[src/rtl/jk_mod_counter_pkg.sv]
`default_nettype none
// ============================================================================
//  Module      : jk_pkg
//  Description : JK excitation codes and the excitation function shared by
//                the modulo counter and its JK storage cells.
//                Codes are packed as {j,k}.
//  Revision    : 1.0 - initial release
// ============================================================================
package jk_pkg;

    localparam logic [1:0] JK_HOLD   = 2'b00;
    localparam logic [1:0] JK_RESET  = 2'b01;
    localparam logic [1:0] JK_SET    = 2'b10;
    localparam logic [1:0] JK_TOGGLE = 2'b11;

    // Excitation for one bit moving from cur to nxt. Only HOLD, SET and
    // RESET are ever produced; TOGGLE would need knowledge of cur at the
    // cell, which this scheme deliberately avoids.
    function automatic logic [1:0] jk_excite(input logic cur, input logic nxt);
        logic [1:0] code;
        if (cur == nxt) begin
            code = JK_HOLD;
        end else if (nxt) begin
            code = JK_SET;
        end else begin
            code = JK_RESET;
        end
        return code;
    endfunction

endpackage : jk_pkg
`default_nettype wire

[src/rtl/jk_mod_counter_if.sv]
`default_nettype none
// ============================================================================
//  Module      : jk_mod_counter_if
//  Description : Control and status bundle of the JK modulo counter.
//                master : drives clr/load/d/en/up, observes counter outputs
//                slave  : the counter itself
//  Revision    : 1.0 - initial release
// ============================================================================
interface jk_mod_counter_if #(
    parameter int WIDTH = 4
);
    import jk_pkg::*;

    logic             clr;
    logic             load;
    logic [WIDTH-1:0] d;
    logic             en;
    logic             up;
    logic [WIDTH-1:0] q;
    logic [WIDTH-1:0] qbar;
    logic [WIDTH-1:0] j_out;
    logic [WIDTH-1:0] k_out;
    logic             tc;
    logic             wrap;

    modport master (
        output clr, load, d, en, up,
        input  q, qbar, j_out, k_out, tc, wrap
    );

    modport slave (
        input  clr, load, d, en, up,
        output q, qbar, j_out, k_out, tc, wrap
    );

endinterface : jk_mod_counter_if
`default_nettype wire

[src/rtl/jk_mod_counter_cell.sv]
`default_nettype none
// ============================================================================
//  Module      : jk_cell
//  Description : Single JK flip-flop, asynchronous active-low reset to 0.
//  Ports       : clk   - rising-edge clock
//                rst_n - asynchronous active-low reset
//                j, k  - excitation inputs
//                q     - stored bit
//                qbar  - complement of q (derived, never stored separately)
//  Revision    : 1.0 - initial release
// ============================================================================
module jk_cell
    import jk_pkg::*;
(
    input  wire logic clk,
    input  wire logic rst_n,
    input  wire logic j,
    input  wire logic k,
    output logic      q,
    output logic      qbar
);

    logic r_q;

    always_ff @(posedge clk or negedge rst_n) begin
        if (!rst_n) begin
            r_q <= 1'b0;
        end else begin
            r_q <= (j & ~r_q) | (~k & r_q);
        end
    end

    assign q    = r_q;
    assign qbar = ~r_q;

endmodule : jk_cell
`default_nettype wire

[src/rtl/jk_mod_counter.sv]
`default_nettype none
// ============================================================================
//  Module      : jk_mod_counter
//  Description : Modulo-MODULUS up/down counter built from WIDTH JK cells.
//                Next state is chosen with priority clr > load > en > hold,
//                load values at or above MODULUS clamp to MODULUS-1, and each
//                bit's J/K excitation is derived from (q, next).
//  Ports       : clk   - rising-edge clock
//                rst_n - asynchronous active-low reset
//                bus   - slave side: clr, load, d, en, up in;
//                        q, qbar, j_out, k_out, tc, wrap out
//  Revision    : 1.0 - initial release
// ============================================================================
module jk_mod_counter
    import jk_pkg::*;
#(
    parameter int WIDTH   = 4,
    parameter int MODULUS = 10
) (
    input  wire logic         clk,
    input  wire logic         rst_n,
    jk_mod_counter_if.slave   bus
);

    if (WIDTH < 1 || WIDTH > 16) begin : g_bad_width
        $error("jk_mod_counter: WIDTH must be 1..16");
    end
    if (MODULUS < 2 || MODULUS > (1 << WIDTH)) begin : g_bad_modulus
        $error("jk_mod_counter: MODULUS must be 2..2**WIDTH");
    end

    localparam logic [WIDTH-1:0] c_MAX     = WIDTH'(MODULUS - 1);
    // One extra bit so MODULUS == 2**WIDTH is representable in the clamp compare.
    localparam logic [WIDTH:0]   c_MOD_EXT = (WIDTH+1)'(MODULUS);

    logic [WIDTH-1:0] w_q;
    logic [WIDTH-1:0] w_qbar;
    logic [WIDTH-1:0] w_next;
    logic [WIDTH-1:0] w_j;
    logic [WIDTH-1:0] w_k;
    logic             w_at_max;
    logic             w_at_zero;
    logic             w_wrap_evt;
    logic             r_wrap;

    assign w_at_max  = (w_q == c_MAX);
    assign w_at_zero = (w_q == '0);

    always_comb begin
        w_next     = w_q;
        w_wrap_evt = 1'b0;
        if (bus.clr) begin
            w_next = '0;
        end else if (bus.load) begin
            w_next = ({1'b0, bus.d} >= c_MOD_EXT) ? c_MAX : bus.d;
        end else if (bus.en) begin
            if (bus.up) begin
                if (w_at_max) begin
                    w_next     = '0;
                    w_wrap_evt = 1'b1;
                end else begin
                    w_next = w_q + WIDTH'(1);
                end
            end else begin
                if (w_at_zero) begin
                    w_next     = c_MAX;
                    w_wrap_evt = 1'b1;
                end else begin
                    w_next = w_q - WIDTH'(1);
                end
            end
        end
    end

    for (genvar i = 0; i < WIDTH; i++) begin : g_cells
        assign {w_j[i], w_k[i]} = jk_excite(w_q[i], w_next[i]);

        jk_cell u_cell (
            .clk   (clk),
            .rst_n (rst_n),
            .j     (w_j[i]),
            .k     (w_k[i]),
            .q     (w_q[i]),
            .qbar  (w_qbar[i])
        );
    end

    // Only en-driven wraps pulse wrap; clr/load never set w_wrap_evt.
    always_ff @(posedge clk or negedge rst_n) begin
        if (!rst_n) begin
            r_wrap <= 1'b0;
        end else begin
            r_wrap <= w_wrap_evt;
        end
    end

    assign bus.q     = w_q;
    assign bus.qbar  = w_qbar;
    assign bus.j_out = w_j;
    assign bus.k_out = w_k;
    assign bus.tc    = bus.en & ~bus.clr & ~bus.load & (bus.up ? w_at_max : w_at_zero);
    assign bus.wrap  = r_wrap;

endmodule : jk_mod_counter
`default_nettype wire
[src/flat_wrapper.sv]
// flat-port wrapper written by rule: the top's interface ports become plain ports
module jk_mod_counter_flat import jk_pkg::*;
#(
    parameter int WIDTH   = 4,
    parameter int MODULUS = 10
)
  (clk, rst_n, bus_clr, bus_load, bus_d, bus_en, bus_up, bus_q, bus_qbar, bus_j_out, bus_k_out, bus_tc, bus_wrap);
  jk_mod_counter_if #(.WIDTH(WIDTH)) bus_i ();
  input  wire logic clk;
  input  wire logic rst_n;
  input wire logic [$bits(bus_i.clr)-1:0] bus_clr;
  input wire logic [$bits(bus_i.load)-1:0] bus_load;
  input wire logic [$bits(bus_i.d)-1:0] bus_d;
  input wire logic [$bits(bus_i.en)-1:0] bus_en;
  input wire logic [$bits(bus_i.up)-1:0] bus_up;
  output wire logic [$bits(bus_i.q)-1:0] bus_q;
  output wire logic [$bits(bus_i.qbar)-1:0] bus_qbar;
  output wire logic [$bits(bus_i.j_out)-1:0] bus_j_out;
  output wire logic [$bits(bus_i.k_out)-1:0] bus_k_out;
  output wire logic [$bits(bus_i.tc)-1:0] bus_tc;
  output wire logic [$bits(bus_i.wrap)-1:0] bus_wrap;
  assign bus_i.clr = bus_clr;
  assign bus_i.load = bus_load;
  assign bus_i.d = bus_d;
  assign bus_i.en = bus_en;
  assign bus_i.up = bus_up;
  assign bus_q = bus_i.q;
  assign bus_qbar = bus_i.qbar;
  assign bus_j_out = bus_i.j_out;
  assign bus_k_out = bus_i.k_out;
  assign bus_tc = bus_i.tc;
  assign bus_wrap = bus_i.wrap;
  jk_mod_counter #(.WIDTH(WIDTH), .MODULUS(MODULUS)) u_core (.clk(clk), .rst_n(rst_n), .bus(bus_i));
endmodule
[config.mk]
export PLATFORM = asap7
export DESIGN_NAME = jk_mod_counter_flat
export DESIGN_NICKNAME = d
export VERILOG_FILES = /design/src/rtl/jk_mod_counter_pkg.sv /design/src/rtl/jk_mod_counter_if.sv /design/src/rtl/jk_mod_counter_cell.sv /design/src/rtl/jk_mod_counter.sv /design/src/flat_wrapper.sv
export SDC_FILE = /design/constraint.sdc
export NUM_CORES = 1
export LEC_CHECK = 0
export BUFFER_PORTS_ARGS = -buffer_cell BUFx4_ASAP7_75t_R
export CORE_AREA = 1 1 6.4 6.6
export CORNER = TC
export CTS_CLUSTER_DIAMETER = 40
export DETAILED_ROUTE_END_ITERATION = 16
export DIE_AREA = 0 0 7.4 7.6
export SLEW_MARGIN = 40
export SYNTH_ARGS = -nofsm -noshare
export SYNTH_HDL_FRONTEND = slang
export SYNTH_SLANG_ARGS = --single-unit
[constraint.sdc]
# times in ps, capacitances in fF
create_clock -name clk -period 468 [get_ports clk]
set_clock_uncertainty 20 [all_clocks]
set_input_delay 46.8 -clock clk [delete_from_list [all_inputs] [get_ports clk]]
set_output_delay 46.8 -clock clk [all_outputs]
set_load 5 [all_outputs]
==> results of run 1 <==
[power groups by stage]
stage,Clock (mW),Combinational (mW),Sequential [mW]
after detailed placement,0,0.0301,0.0125
after CTS,0.0145,0.0303,0.0123
after global routing,0.0154,0.0314,0.0125
after global placement,0,0.0301,0.0124
after floorplan,0,0.0276,0.0105
final,0.0141,0.0302,0.0123
[per-layer routing]
metal  part of all wire  track usage  vias up
M3                 0.46       0.1002       47
M1                    -            -      334
M4                 0.12      0.03113       16
M7                    0            0        -
M2                 0.38       0.1188      454
M6                    0            0        0
M5                0.038      0.02018        0
[worst paths after layout]
path                                                            from                                   end  slack [ps]  cells past startpoint
max in group asynchronous                                      rst_n  u_core.g_cells[0].u_cell.q$_DFF_PN0_         410                      2
min in group clk                                            bus_load  u_core.g_cells[0].u_cell.q$_DFF_PN0_          31                      2
worst min register to register  u_core.g_cells[2].u_cell.q$_DFF_PN0_  u_core.g_cells[1].u_cell.q$_DFF_PN0_          90                      3
worst max register to register  u_core.g_cells[0].u_cell.q$_DFF_PN0_  u_core.g_cells[2].u_cell.q$_DFF_PN0_         215                      4
worst min-delay path                                           rst_n             u_core.bus.wrap$_DFF_PN0_           3                      2
worst max-delay path            u_core.g_cells[0].u_cell.q$_DFF_PN0_                          bus_j_out[3]          98                      5
[synth_stat cells, types with 3 or more instances]
| library cell | number | share of area |
|---|---|---|
| NAND2x1 | 8 | 0.066 |
| DFFASRHQNx1 | 5 | 0.18 |
| AOI21x1 | 4 | 0.044 |
| NOR2x1 | 3 | 0.025 |
| INVx2 | 3 | 0.016 |
| AND3x1 | 7 | 0.058 |
| OA211x2 | 5 | 0.055 |
| AO21x1 | 3 | 0.025 |
| BUFx6f | 3 | 0.041 |
| OR3x1 | 4 | 0.033 |
| INVx1 | 4 | 0.016 |
| BUFx2 | 17 | 0.12 |
| AO32x1 | 4 | 0.044 |
| OA21x2 | 4 | 0.038 |
| AND2x2 | 5 | 0.041 |
[area by class of cell]
| cell class | count | area, um2 |
|---|---|---|
| clock buffers | 4 | 0.2916 |
| fillers | 172 | 15.67 |
| inverters | 9 | 0.5540 |
| multi-input cells | 59 | 6.240 |
| flip-flops and latches | 5 | 1.895 |
| well taps | 40 | 1.166 |
| tie cells | 5 | 0.2187 |
| repair buffers | 28 | 2.829 |
[cells by family after synthesis]
group           Yosys count  share of synthesized area
buf+inv                  31                     0.2315
other cells               1                   0.004110
simple gates             33                     0.2890
xor+xnor                  3                    0.04658
compound gates           23                     0.2507
flops                     5                     0.1781
[registers in the layout, summed over array words and instances (netlist names)]
| name | cells |
|---|---|
| u_core.g_cells.u_cell.q | 4 |
| u_core.bus.wrap | 1 |
[worst reg2reg max path, delay by kind of cell, from the launching register on]
kind	cells	stage delay, ps
and+or+nand+nor	3	91
AOI/OAI and AO/OA	1	25
DFF	1	99
[placed cells by master, fill, tap and decap left out]
cell type	netlist	layout
AND3x1	7	7
XOR2x1	1	1
XNOR2x2	1	1
NOR2x1	3	3
OA31x2	1	1
TIEHIx1	1	5
BUFx4	0	27
OR2x2	1	1
OA211x2	5	5
INVx2	3	3
AND2x4	1	1
AND2x2	5	5
AO22x2	1	1
AOI21x1	4	4
INVx4	1	1
AND4x1	1	1
OR3x1	4	4
INVx1	4	4
AO21x1	3	3
OA21x2	4	4
AND5x1	1	1
XOR2x2	1	1
INVx6	1	1
DFFASRHQNx1	5	5
NOR3x1	1	1
AO32x1	4	4
NAND2x1	8	8
OAI21x1	1	1
OR4x1	1	1
BUFx2	17	5
==> flow_summary.ini, run 1 <==
[place]
dpl-instance-area_um2 = 12.83
gp_congestion = 0.4582
preCtsSetupSlack_ps = 138.4
dp.cells = 145
dp.final_hpwl_um = 190.2
io_buffers = 27

[synth]
synth_top_flop_cell = DFFASRHQNx1
ys_seq_area_frac = 0.1781
avgSynthCellArea_um2 = 0.1109
synth_cell_types = 31
synth_cells = 96
synth-seq-cells = 5
ys_warn_count = 1
async_flop_share = 1.000
syn_area_um2 = 10.64

[global_routing]
grt_pass1_wl_um = 384
grt_max_degree = 13
grt.overflow.total = 0
grt_pass1_vias = 810
grtUsageTotal = 0.05458

[cells_and_area]
area_delta_synth_final_pct = 23.98
post-route-cell-area_um2 = 13.19
drive_above_1_share = 0.5182
fin_util = 0.4571
fin_nets = 121
final_cell_count_no_fill = 150
antenna_cells = 0

[worst_setup_path]
critical_path.top_delay_family = compound AO/OA/AOI/OAI gates
cp_max_fo = 11
cp_slowest_cell = DFFASRHQNx1
cp_data_arrival_time_ps = 304
cp.buffers_inverters = 1
endpoint_kind = output port
required_ps = 401
max_stage_delay_ps = 99
startpoint_type = register
crit_type = register to output port
path_cells = NOR2x1 -> AO32x1 -> AO22x2 -> OA211x2 -> BUFx4

[timing]
grt_setup_unrepaired = false
slew_violations = 0
worst_slew_pin_slew_ps = 104.4
worst_slack_ps = 97.68
fin_tns_setup_ps = 0
hold_viol_final = 0
finalCritPeriodShare = 0.7913
setup_viol = 0
timing.slew.headroom = 0.6739
fmax_mhz = 2700
hold_slack_ps = 2.519
layout_min_cycle_time_ps = 370.3

[clock_network]
clk_latency_ps = 36
cts_buffers = 3
ctsResizeCount = 0
path_clk_slew_ps = 13
postCtsHoldBufs = 1
clockBufferDepth = 2
cts.sinks = 5
cts_tree = done
h-tree-depth = 1
cts_setup_buffers = 0
root_buffer = BUFx2

[run_status]
status = finished, final reports clean

[power]
powerDensity_nw_per_um2 = 4288
intPower_uw = 32.56
swShare = 0.4243
combPwrFrac = 0.533
p_switching_uw = 24.00
power_frac_clock = 0.249
p_total_uw = 56.57
p_leak_nw = 11.09
power.share.sequential = 0.218
ir_worst_vdd_mv = 1.633

[route]
viasPerCell = 5.673
routed_wl_um = 234
drtIter0Drc = 34
first_pass_iters = 2
ant_nets = 0
drc = 0
wl_m3_um = 108
wl_m4_um = 27
wl_m2_um = 90
dr_total_vias = 851
routedWlPerCell_um = 1.560

[floorplanning]
die_y_um = 7.600
die_area_um2 = 56.24
rows = 20
io_pins = 28
fp.dieW_um = 7.400
core_area_um2 = 28.87
initial_core_util = 0.3687

[run]
maxCapViolCount = 0

[min_path]
min_path_type = input pin to async pin
Power figures use the tool's default switching activity.
==> run 2: changes to the inputs <==
Settings changed: ABC_AREA set to 1, CORE_AREA 1 1 6.4 6.6 to 1 1 6.9 7.1, DIE_AREA 0 0 7.4 7.6 to 0 0 7.9 8.1.
Clock period 468 ps to 380 ps, I/O delays scaled along.
==> run 2 against run 1 <==
  * Combinational power rose by 58%
  * Power rose by 39%
  * Final cell count rose by 16%
  * Register-to-register slack got worse by 110 ps
  * Critical endpoint unchanged
  * Global-route usage fell by 0.61 points
  * Synthesized area rose by 22%
  * Final area rose by 18%
  * Synthesized cell count rose by 16%
  * Clock power rose by 21%
  * Worst setup slack got worse by 81 ps
==> flow_summary.ini, run 2 <==
[run_status]
status = finished, final reports clean

[cells_and_area]
final_common_cell = BUFx4
multi_input_area_um2 = 7.232
fin_nets = 141
regArea_um2 = 1.895
final_cell_count_no_fill = 174
fin_util = 0.4487
area_delta_synth_final_pct = 19.78
antenna_cells = 0
post-route-cell-area_um2 = 15.54
fillCellCount = 189
drive_above_1_share = 0.4769
largest_reg_flops = 4
most-common-layout-cells = BUFx4 (27), OAI21x1 (12), AOI21x1 (11), NOR2x1 (10), INVx1 (9)

[clock_network]
clk_latency_ps = 36
cts_tree = done
cts.sinks = 5
path_clk_slew_ps = 11
root_buffer = BUFx2
cts_buffers = 3
clockBufferDepth = 2
h-tree-depth = 1

[place]
io_buffers = 27
dpl-instance-area_um2 = 14.96
preCtsSetupSlack_ps = 39.58
gp_congestion = 0.4968
dp.cells = 167
dp.final_hpwl_um = 203.8

[worst_setup_path]
required_ps = 322
crit_type = register to output port
cp_data_arrival_time_ps = 306
cp.depth = 10
cp.buffers_inverters = 3
path_cells = BUFx3 -> NAND2x2 -> NOR2x2 -> NOR2x2 -> NOR2x2 -> INVx2 -> AOI21x1 -> OAI21x1 -> NOR2x2 -> BUFx4
cp_max_fo = 7
startpoint_type = register
max_stage_delay_ps = 66
ff2ff_path_depth = 7
cpMostUsedCell = NOR2x2
cp_slowest_cell = DFFASRHQNx1
endpoint_kind = output port
critical_path.top_delay_family = simple AND/OR/NAND/NOR gates

[synth]
yosys-top-cells-count = BUFx2 (17), OAI21x1 (12), AOI21x1 (11)
synth_top_flop_cell = DFFASRHQNx1
synth_xor_area_frac = 0
yosys.area_share.simple = 0.2978
ys_top_cells_by_area = DFFASRHQNx1 (15%), OAI21x1 (11%), AOI21x1 (9.9%)
synth_cells = 111
ys_warn_count = 1
synth_top_cell_area_share = 0.1461
synth_comb_area_leader = simple AND/OR/NAND/NOR gates
synthAdderAreaFrac = 0
synth_cell_types = 26
yosysMostFrequentCell = BUFx2
synth_compound_area_frac = 0.2596
ys_seq_area_frac = 0.1461
syn_area_um2 = 12.98
avgSynthCellArea_um2 = 0.1169
synth_area_leader_cell = DFFASRHQNx1
async_flop_share = 1.000
synth-seq-cells = 5

[timing]
fin_tns_setup_ps = 0
finalCritPeriodShare = 0.9574
grt_setup_unrepaired = false
layout_min_cycle_time_ps = 363.8
slew_violations = 0
fmax_mhz = 2749
hold_slack_ps = 3.446
worst_slack_ps = 16.19
setup_viol = 0
timing.slew.headroom = 0.6654
hold_viol_final = 0
worst_slew_pin_slew_ps = 107.1

[route]
wl_m2_um = 84
routed_wl_um = 233
drc = 0
routedWlPerCell_um = 1.339
viasPerCell = 5.086
dr_total_vias = 885
ant_nets = 0
wl_m4_um = 21
wl_m3_um = 115
drtIter0Drc = 24
first_pass_iters = 2

[run]
maxCapViolCount = 0

[global_routing]
grt_pass1_wl_um = 389
grt_max_degree = 9
grtUsageTotal = 0.04847
grt_pass1_vias = 903
grt.overflow.total = 0

[power]
p_leak_nw = 13.05
p_total_uw = 78.41
ir_worst_vdd_mv = 2.969
powerDensity_nw_per_um2 = 5045

[floorplanning]
die_area_um2 = 63.99
core_area_um2 = 34.64
initial_core_util = 0.3746
die_y_um = 8.100
io_pins = 28
fp.dieW_um = 7.900
rows = 22

[min_path]
min_path_cells = 2
min_path_type = input pin to register
==> run 2: changes by cell type after synthesis, moves of 5 or more <==
| cell | change |
|---|---|
| AOI21x1 | +7 |
| INVx1 | +5 |
| NOR2x1 | +7 |
| OAI21x1 | +11 |
==> run 2: repair_timing <==
action	4_1_cts	5_1_grt
resized for setup	0	0
setup buffers	1	0
endpoints found under the setup margin	1	0
hold buffers	2	0
endpoints found under the hold margin	5	0
==> run 2: cell type report <==
type / count / share of cell area
clock buffer: 4 / 0.01876
tie: 5 / 0.01407
multi-input combinational: 64 / 0.4653
inverter: 18 / 0.07880
sequential: 5 / 0.1220
tap: 44 / 0.08255
timing repair buffer: 34 / 0.2186
==> run 2: worst reg2reg max path, stage delays in order (launching register included) <==
cell	delay, ps
DFFASRHQNx1	100
INVx8	26
NOR2x1	17
AOI21x1	24
OAI21x1	18
OAI21x1	17
AOI21x1	17
NOR2x1	13
==> run 2: path summary, 6_finish.rpt <==
path / slack, ps / from / end
max: 16 / u_core.g_cells[0].u_cell.q$_DFF_PN0_ / bus_j_out[3]
min: 3 / bus_clr / u_core.g_cells[1].u_cell.q$_DFF_PN0_
max reg2reg: 109 / u_core.g_cells[2].u_cell.q$_DFF_PN0_ / u_core.g_cells[1].u_cell.q$_DFF_PN0_
min reg2reg: 106 / u_core.g_cells[0].u_cell.q$_DFF_PN0_ / u_core.g_cells[0].u_cell.q$_DFF_PN0_
max in group asynchronous: 312 / rst_n / u_core.g_cells[0].u_cell.q$_DFF_PN0_
min in group asynchronous: 12 / rst_n / u_core.g_cells[3].u_cell.q$_DFF_PN0_
==> run 2: metal layers <==
layer | vias to the layer above | share of wire | track usage
M3 | 41 | 0.49 | 0.09818
M7 | - | 0 | 0
M1 | 363 | - | -
M4 | 17 | 0.090 | 0.02557
M6 | 0 | 0 | 0
M5 | 0 | 0.052 | 0.01450
M2 | 464 | 0.36 | 0.09872
==> run 2: cell families (layout without fill, tap and decap cells) <==
family	after synthesis	after routing
flip-flops	5	5
other	1	5
AND/OR/NAND/NOR	34	34
buffers and inverters	41	56
AO/OA/AOI/OAI	30	30
==> run 2: power breakdown <==
part | switching, mW | internal (mW) | total, mW
Clock | 0.00643 | 0.0105 | 0.0170
Combinational | 0.0286 | 0.0191 | 0.0477
Sequential | 0.00219 | 0.0116 | 0.0138
Total | 0.0373 | 0.0411 | 0.0784
==> run 3: changes to the inputs <==
Settings changed: CORE_AREA 1 1 6.9 7.1 to 2 2 7.5 7.7, DIE_AREA 0 0 7.9 8.1 to 0 0 9.5 9.7, PLACE_DENSITY set to 0.69, SLEW_MARGIN 40 to 15.
==> run 3 against run 2 <==
  * Critical path depth is 3 lower
  * Final area shrank 0.75%
  * Clock power barely moved
  * Power is essentially flat
  * Worst hold slack gained 0.15 ps
  * Sequential share of layout area grew 0.092 points
==> flow_summary.ini, run 3 (same netlist as run 2, synthesis figures left out) <==
[run_status]
status = finished, final reports clean

[clock_network]
root_buffer = BUFx2
clockBufferDepth = 2
h-tree-depth = 1
cts.sinks = 5
clk_latency_ps = 35
cts_tree = done
cts_buffers = 3
ctsResizeCount = 0
path_clk_slew_ps = 12

[global_routing]
grt_max_degree = 9
grt_pass1_wl_um = 426
grt_pass1_vias = 878
grt.overflow.total = 0
grtUsageTotal = 0.03498

[floorplanning]
core_area_um2 = 29.16
die_y_um = 9.700
initial_core_util = 0.4450
rows = 20
io_pins = 28
fp.dieW_um = 9.500
die_area_um2 = 92.15

[min_path]
min_path_type = input pin to register
min_path_cells = 2

[timing]
worst_slew_pin_slew_ps = 114.7
setup_viol = 0
fmax_mhz = 2778
worst_slack_ps = 20.01
finalCritPeriodShare = 0.9473
slew_violations = 0
hold_viol_final = 0
timing.slew.headroom = 0.6415
layout_min_cycle_time_ps = 360.0
grt_setup_unrepaired = false
fin_tns_setup_ps = 0

[place]
dp.cells = 163
gp_congestion = 0.4883
dp.final_hpwl_um = 231.8
preCtsSetupSlack_ps = 41.62
io_buffers = 27

[worst_setup_path]
cp_data_arrival_time_ps = 302
ff2ff_path_depth = 7
crit_type = register to output port
required_ps = 322
cp_max_fo = 8
startpoint_type = register
endpoint_kind = output port

[route]
first_pass_iters = 2
drc = 0
drtIter0Drc = 18
viasPerCell = 5.129
ant_nets = 0
routedWlPerCell_um = 1.529
routed_wl_um = 260
dr_total_vias = 872

[cells_and_area]
most-common-layout-cells = BUFx4 (27), OAI21x1 (12), AOI21x1 (11), NOR2x1 (10), INVx1 (9)
antenna_cells = 0
fin_nets = 141
drive_above_1_share = 0.4769
largest_reg_flops = 4
fillCellCount = 171
final_common_cell = BUFx4
final_cell_count_no_fill = 170
regArea_um2 = 1.895
multi_input_area_um2 = 7.232
area_delta_synth_final_pct = 18.88

[power]
intPower_uw = 41.30
power_frac_clock = 0.213
powerDensity_nw_per_um2 = 5080
combPwrFrac = 0.612
power.share.sequential = 0.175
p_switching_uw = 37.05
swShare = 0.4728
p_leak_nw = 12.96
ir_worst_vdd_mv = 3.220

[run]
maxCapViolCount = 0
## run 3: cell counts in the layout (fill, tap and decap cells not counted)
No cell type changed its count.
## run 3: repair_timing
item | 4_1_cts | 5_1_grt
setup buffers | 0 | 1
setup endpoints to repair | 0 | 1
hold buffers | 2 | 0
hold endpoints to repair | 5 | 0
## run 3: path summary, 6_finish.rpt
kind	startpoint	end	slack (ps)
max	u_core.g_cells[3].u_cell.q$_DFF_PN0_	bus_j_out[3]	20
min	bus_clr	u_core.g_cells[1].u_cell.q$_DFF_PN0_	4
max reg2reg	u_core.g_cells[3].u_cell.q$_DFF_PN0_	u_core.g_cells[3].u_cell.q$_DFF_PN0_	107
min reg2reg	u_core.g_cells[0].u_cell.q$_DFF_PN0_	u_core.g_cells[0].u_cell.q$_DFF_PN0_	88
max in group asynchronous	rst_n	u_core.bus.wrap$_DFF_PN0_	312
min in group asynchronous	rst_n	u_core.g_cells[0].u_cell.q$_DFF_PN0_	12
## run 3: metal layers
metal	GRT usage	vias to the layer above	share of wire	wire length (um)
M1	-	362	-	-
M2	0.07608	441	0.36	94
M3	0.06138	50	0.46	119
M4	0.01599	19	0.11	28
M5	0.01892	0	0.065	17
M6	0	0	0	0
M7	0	-	0	0
## run 3: final cells by class
type / instances / area share
Multi-Input combinational cell: 64 / 0.4688
Timing Repair Buffer: 34 / 0.2202
Sequential cell: 5 / 0.1229
Inverter: 18 / 0.07940
Tap cell: 40 / 0.07561
Clock buffer: 4 / 0.01890
Tie cell: 5 / 0.01418
## run 3: worst max-delay path, cell delays in order (launching register included)
cell,delay [ps]
DFFASRHQNx1,101
NAND3x1,50
NAND2x1,16
AOI21x1,15
AOI21x1,12
OAI21x1,23
NOR2x2,13
BUFx4,32
## run 3: power by group through the flow
stage               sequential [mW]  combinational [mW]  clock [mW]
floorplan                    0.0128              0.0440           0
global placement             0.0149              0.0463           0
detailed placement           0.0150              0.0466           0
CTS                          0.0148              0.0470      0.0167
global route                 0.0138              0.0502      0.0176
finish                       0.0137              0.0480      0.0167
## run 3: per-stage QoR
stage | hold WS (ps) | util | total power, mW | instance area (um2)
2_1_floorplan | -3.163 | - | 0.05680 | 13.15
3_3_place_gp | 17.50 | 0.5090 | 0.06124 | 14.84
3_5_place_dp | 17.52 | 0.5090 | 0.06152 | 14.84
4_1_cts | 3.351 | 0.5240 | 0.07846 | 15.28
5_1_grt | 2.088 | 0.5290 | 0.08170 | 15.43
6_report | 3.600 | 0.5290 | 0.07836 | 15.43
